--- config.mk ---
export PLATFORM = asap7
export DESIGN_NAME = keypad_scanner
export DESIGN_NICKNAME = d
export VERILOG_FILES = /design/src/rtl/keypad_scanner.sv
export SDC_FILE = /design/constraint.sdc
export NUM_CORES = 1
export LEC_CHECK = 0
export BUFFER_PORTS_ARGS = -buffer_cell BUFx2_ASAP7_75t_R
export CAP_MARGIN = 20
export CORE_ASPECT_RATIO = 1.2
export CORE_UTILIZATION = 52
export CORNER = WC
export CTS_CLUSTER_DIAMETER = 40
export CTS_CLUSTER_SIZE = 40
export DETAILED_ROUTE_END_ITERATION = 10
export PLACE_DENSITY = 0.83
export SYNTH_ARGS = -nofsm -noshare
export SYNTH_HDL_FRONTEND = slang
export SYNTH_SLANG_ARGS = --single-unit
--- constraint.sdc ---
# times in ps, capacitances in fF
create_clock -name clock -period 620 [get_ports clock]
set_input_delay 62 -clock clock [delete_from_list [all_inputs] [get_ports clock]]
set_output_delay 62 -clock clock [all_outputs]
set_load 2 [all_outputs]
--- src/rtl/keypad_scanner.sv ---
// 4x3 matrix keypad scanner: walks an active-low row drive, debounces the first
// column seen low, and reports the confirmed key with a one-cycle dataReady strobe.
module keypad_scanner #(
    parameter int unsigned SCAN_DIV        = 16,
    parameter int unsigned DEBOUNCE_CYCLES = 1000
) (
    input  logic        clock,
    input  logic        resetn,
    input  logic        start,
    input  logic [2:0]  cols,
    output logic [3:0]  rows,
    output logic [31:0] foundRow,
    output logic [31:0] foundCol,
    output logic        dataReady
);

    localparam int unsigned CNT_MAX = (SCAN_DIV > DEBOUNCE_CYCLES) ? SCAN_DIV : DEBOUNCE_CYCLES;
    localparam int unsigned CW      = (CNT_MAX > 2) ? $clog2(CNT_MAX) : 1;
    localparam logic [CW-1:0] DWELL_LAST = CW'(SCAN_DIV - 1);
    localparam logic [CW-1:0] DEB_LAST   = CW'(DEBOUNCE_CYCLES - 1);

    typedef enum logic [1:0] {
        IDLE     = 2'd0,
        SCAN     = 2'd1,
        DEBOUNCE = 2'd2,
        HOLD     = 2'd3
    } state_t;

    state_t          state, state_n;
    logic [1:0]      row_idx, row_idx_n;
    logic [1:0]      col_idx, col_idx_n;
    logic [CW-1:0]   cnt, cnt_n;
    logic [1:0]      found_row, found_row_n;
    logic [1:0]      found_col, found_col_n;
    logic            ready_n;
    logic [3:0]      rows_n;
    logic [2:0]      col_meta, col_s;

    // Two-flop synchronizer for the asynchronous column lines
    always_ff @(posedge clock or negedge resetn) begin
        if (!resetn) begin
            col_meta <= 3'b111;
            col_s    <= 3'b111;
        end else begin
            col_meta <= cols;
            col_s    <= col_meta;
        end
    end

    always_ff @(posedge clock or negedge resetn) begin
        if (!resetn) begin
            state     <= IDLE;
            row_idx   <= 2'd0;
            col_idx   <= 2'd0;
            cnt       <= '0;
            found_row <= 2'd0;
            found_col <= 2'd0;
            dataReady <= 1'b0;
            rows      <= 4'b1111;
        end else begin
            state     <= state_n;
            row_idx   <= row_idx_n;
            col_idx   <= col_idx_n;
            cnt       <= cnt_n;
            found_row <= found_row_n;
            found_col <= found_col_n;
            dataReady <= ready_n;
            rows      <= rows_n;
        end
    end

    always_comb begin
        state_n     = state;
        row_idx_n   = row_idx;
        col_idx_n   = col_idx;
        cnt_n       = cnt;
        found_row_n = found_row;
        found_col_n = found_col;
        ready_n     = 1'b0;

        case (state)
            IDLE: begin
                if (start) begin
                    state_n   = SCAN;
                    row_idx_n = 2'd0;
                    cnt_n     = '0;
                end
            end

            SCAN: begin
                if (!start) begin
                    state_n = IDLE;
                end else if (cnt == DWELL_LAST) begin
                    cnt_n = '0;
                    if (col_s != 3'b111) begin
                        // Lowest column index wins when several are low
                        state_n   = DEBOUNCE;
                        col_idx_n = !col_s[0] ? 2'd0 : (!col_s[1] ? 2'd1 : 2'd2);
                    end else begin
                        row_idx_n = row_idx + 2'd1;
                    end
                end else begin
                    cnt_n = cnt + CW'(1);
                end
            end

            DEBOUNCE: begin
                if (!start) begin
                    state_n = IDLE;
                end else if (col_s[col_idx]) begin
                    state_n   = SCAN;
                    row_idx_n = row_idx + 2'd1;
                    cnt_n     = '0;
                end else if (cnt == DEB_LAST) begin
                    state_n     = HOLD;
                    cnt_n       = '0;
                    found_row_n = row_idx;
                    found_col_n = col_idx;
                    ready_n     = 1'b1;
                end else begin
                    cnt_n = cnt + CW'(1);
                end
            end

            HOLD: begin
                if (!col_s[col_idx]) begin
                    cnt_n = '0;
                end else if (cnt == DEB_LAST) begin
                    cnt_n     = '0;
                    row_idx_n = 2'd0;
                    state_n   = start ? SCAN : IDLE;
                end else begin
                    cnt_n = cnt + CW'(1);
                end
            end

            default: state_n = IDLE;
        endcase

        rows_n = (state_n == IDLE) ? 4'b1111 : ~(4'b0001 << row_idx_n);
    end

    assign foundRow = 32'(found_row);
    assign foundCol = 32'(found_col);

endmodule

==> results by group <==
GRT
  – Total track usage: 6.20%
  – GRT Residual Overflow: 0
  – Via count of the first global-routing pass: 1706
  – First-pass GRT wire length: a little over 700 um
  – Largest net degree at the start of global routing: 32

Synth
  – Post-Syn Instances: approximately 230
  – Most common cell in the synthesized netlist: BUFx2
  – Register area share after synthesis: 40.5%
  – XOR/XNOR share of the synthesized area: about 3.4%
  – FF+latch count, synth: 31
  – Yosys top cell by area: DFFASRHQNx1
  – Syn avg cell area: roughly 0.13 um^2
  – Top cells by count, synth: 63 x BUFx2, 31 x DFFASRHQNx1, 26 x INVx1, 12 x AND2x2, 12 x NAND2x1
  – Ys async rst share: 100%
  – Synth top area cells: DFFASRHQNx1 40%, BUFx2 16%, INVx1 3.9%
  – Adder-cell share of the synthesized area: 0%
  – Top FF cell, synth: DFFASRHQNx1
  – Library cells used by synthesis: 34
  – Synth warn: 1
  – Area share of the largest cell type after synthesis: 40.5%
  – Cell area after synthesis: 29.0 um^2
  – Area share of and/or/nand/nor cells after synthesis: about a fifth
  – Compound-Gate Fraction of Synth Area: 14.4%
  – Largest family of logic cells by synthesized area: buffers and inverters

Clock tree
  – Total CTS buffers: 5
  – Clock buffer depth: 2
  – Worst-Skew Late Latency: 75 ps
  – TritonCTS clock tree: built
  – H-tree Lvls: 2
  – Root buffer cell: BUFx2
  – Clock slew at reported path FFs: 46 ps
  – CTS sink cnt: 31

Worst setup path
  – Flop-to-flop setup slack: 93 ps
  – Delay-heaviest family, CP: simple AND/OR/NAND/NOR gates
  – Crit Path Max Fanout: 8
  – Crit path arrival time: ~580 ps
  – Crit path launch type: flop
  – Crit-path slowest cell: DFFASRHQNx1
  – Worst path cell trace: OR2x6 -> AO21x1 -> OR5x1 -> OR3x1 -> XOR2x2 -> AND2x2
  – Worst EP required: 669 ps
  – Critical path type: reg2reg
  – Critical path endpoint category: flop
  – CP max stage delay: 140 ps
  – CP Buf/Inv Count: 0

Routing
  – First-pass DRT Iterations: 2
  – M3 routed WL: 223 um
  – Total wire length: 450 um
  – DR vias: between 1500 and 2000
  – Vias/cell: between 5 and 6
  – Number of routed nets with antenna violations: 0
  – DR WL/cell: 1.33 um
  – M2 Wirelength: 134 um
  – DRC: 0
  – Routed wl M4: 52 um
  – 1st-iter DRT viols: 59

Final layout
  – Nets@finish: approximately 280
  – Core Util, Final: 58.1%
  – P&R area growth vs syn: 9.34%
  – Multi-input gate area: between 10 and 15 um^2
  – Register Area: 11.8 um^2
  – Layout cell share with drive strength beyond 1: 22.7%
  – Fillers: 300
  – # diodes: 0

Timing
  – Achievable frequency: 1.90 GHz
  – Setup violators final: 0
  – Final Max Tran Viols: 0
  – Final Critical Period: 527 ps
  – Unrepaired setup endpoints after global routing: no
  – Relative slew slack: 29.9%
  – Final WS setup: 93.3 ps
  – Final hold vios: 0
  – Setup TNS: 0 ps
  – Clock skew: 6.95 ps
  – Final period util: between 80% and 90%
  – Slew @ Worst Pin: 224 ps

Pwr
  – Cell internal pwr: ~0.065 mW
  – Net Sw Frac: 33.9%
  – Worst IR Drop VDD: roughly 700 uV
  – Sw power: 0.0336 mW
  – Clock power frac: 32.4%
  – Pwr per Cell Area: 3120 mW/mm^2
  – Pleak: 266 nW
  – Power share of the combinational group: between 20% and 30%
  – Seq pwr share: between 40% and 50%

Placed design
  – HPWL after detailed placement: around 350 um
  – Dpl ws: about 100 ps
  – Port buffer count: 14
  – GP Congestion: 0.518

Floorplanning
  – Die H: 10.2 um
  – # IOs: 75
  – Starting Density: 53.1%
  – Full die area: 89.9 um^2
  – Core Area: between 50 and 60 um^2
  – Die width: slightly below 9 um
  – Row count: 30

Run
  – Maximum Capacitance Violations: 0

Outcome
  – Outcome: complete, no violations

Worst hold path
  – Worst Hold Class: in2async
per-stage QoR:
| step | power [mW] | instances | area, um^2 | hold WS [ps] |
|---|---|---|---|---|
| 6_report | 0.0991 | 338 | 31.8 | 20.1 |
| 2_1_floorplan | 0.0694 | 318 | 32.9 | 19.2 |
| 3_3_place_gp | 0.0669 | 324 | 30.5 | 67.7 |
| 3_5_place_dp | 0.0672 | 324 | 30.5 | 68.6 |
| 4_1_cts | 0.0988 | 335 | 31.5 | 3.94 |
| 5_1_grt | 0.102 | 338 | 31.8 | 22.9 |
sequential cells by signal, summed over array words and instances (netlist names):
signal / count
found_row: 2
cnt: 10
dataReady: 1
col_s: 3
row_idx: 2
found_col: 2
col_meta: 3
col_idx: 2
state: 2
rows: 4
power by group through the flow:
stage / Clock, mW / Combinational [mW] / Sequential [mW]
2_1_floorplan: 0 / 0.0265 / 0.0429
3_3_place_gp: 0 / 0.0235 / 0.0434
3_5_place_dp: 0 / 0.0236 / 0.0435
4_1_cts: 0.0324 / 0.0239 / 0.0424
5_1_grt: 0.0337 / 0.0262 / 0.0426
6_report: 0.0321 / 0.0246 / 0.0424
metal layers:
layer	up-vias	share of wire, %	track usage (%)
M7	-	0	0
M6	0	0	0
M5	0	8.7	3.47
M4	47	12	3.51
M3	137	50	12.7
M2	940	30	10.9
M1	689	-	-
layout make-up:
type | instances | area share [%]
sequential | 31 | 37.0
multi-input combinational | 102 | 34.2
tie | 91 | 12.5
clock inverter | 1 | 0.230
clock buffer | 7 | 2.34
tap | 60 | 5.51
timing repair buffer | 20 | 4.59
inverter | 26 | 3.58
what timing repair did:
item	CTS	global route
setup buffers	0	0
hold buffers	3	3
endpoints found under the hold margin	3	3
resized for setup	0	0
endpoints found under the setup margin	0	0
final timing paths:
path,cells after the start,start,end
setup / recovery,6,state[1],cnt[7]
hold / removal,1,resetn,found_col[1]
setup reg to reg,6,state[1],cnt[7]
hold reg to reg,1,col_meta[1],col_s[1]
max in group asynchronous,1,resetn,rows[2]
min in group clock,3,cols[1],col_meta[1]
cell usage in the layout, fill, tap and decap left out, types with 3 or more instances in the layout:
master        n
TIELOx1      60
DFFASRHQNx1  31
TIEHIx1      31
INVx1        26
BUFx2        25
NAND2x1      12
AND2x2       12
OR3x1         8
OA21x2        8
AND3x1        7
AND4x1        7
AO21x1        7
NOR2x1        6
OAI21x1       5
OA211x2       4
XNOR2x2       3
cells by family after synthesis:
logic type / after synthesis
compound gates: 35
buf+inv: 94
flops: 31
xor+xnor: 6
simple gates: 61
other cells: 2
Note: power is estimated with default switching activity, not from simulation.
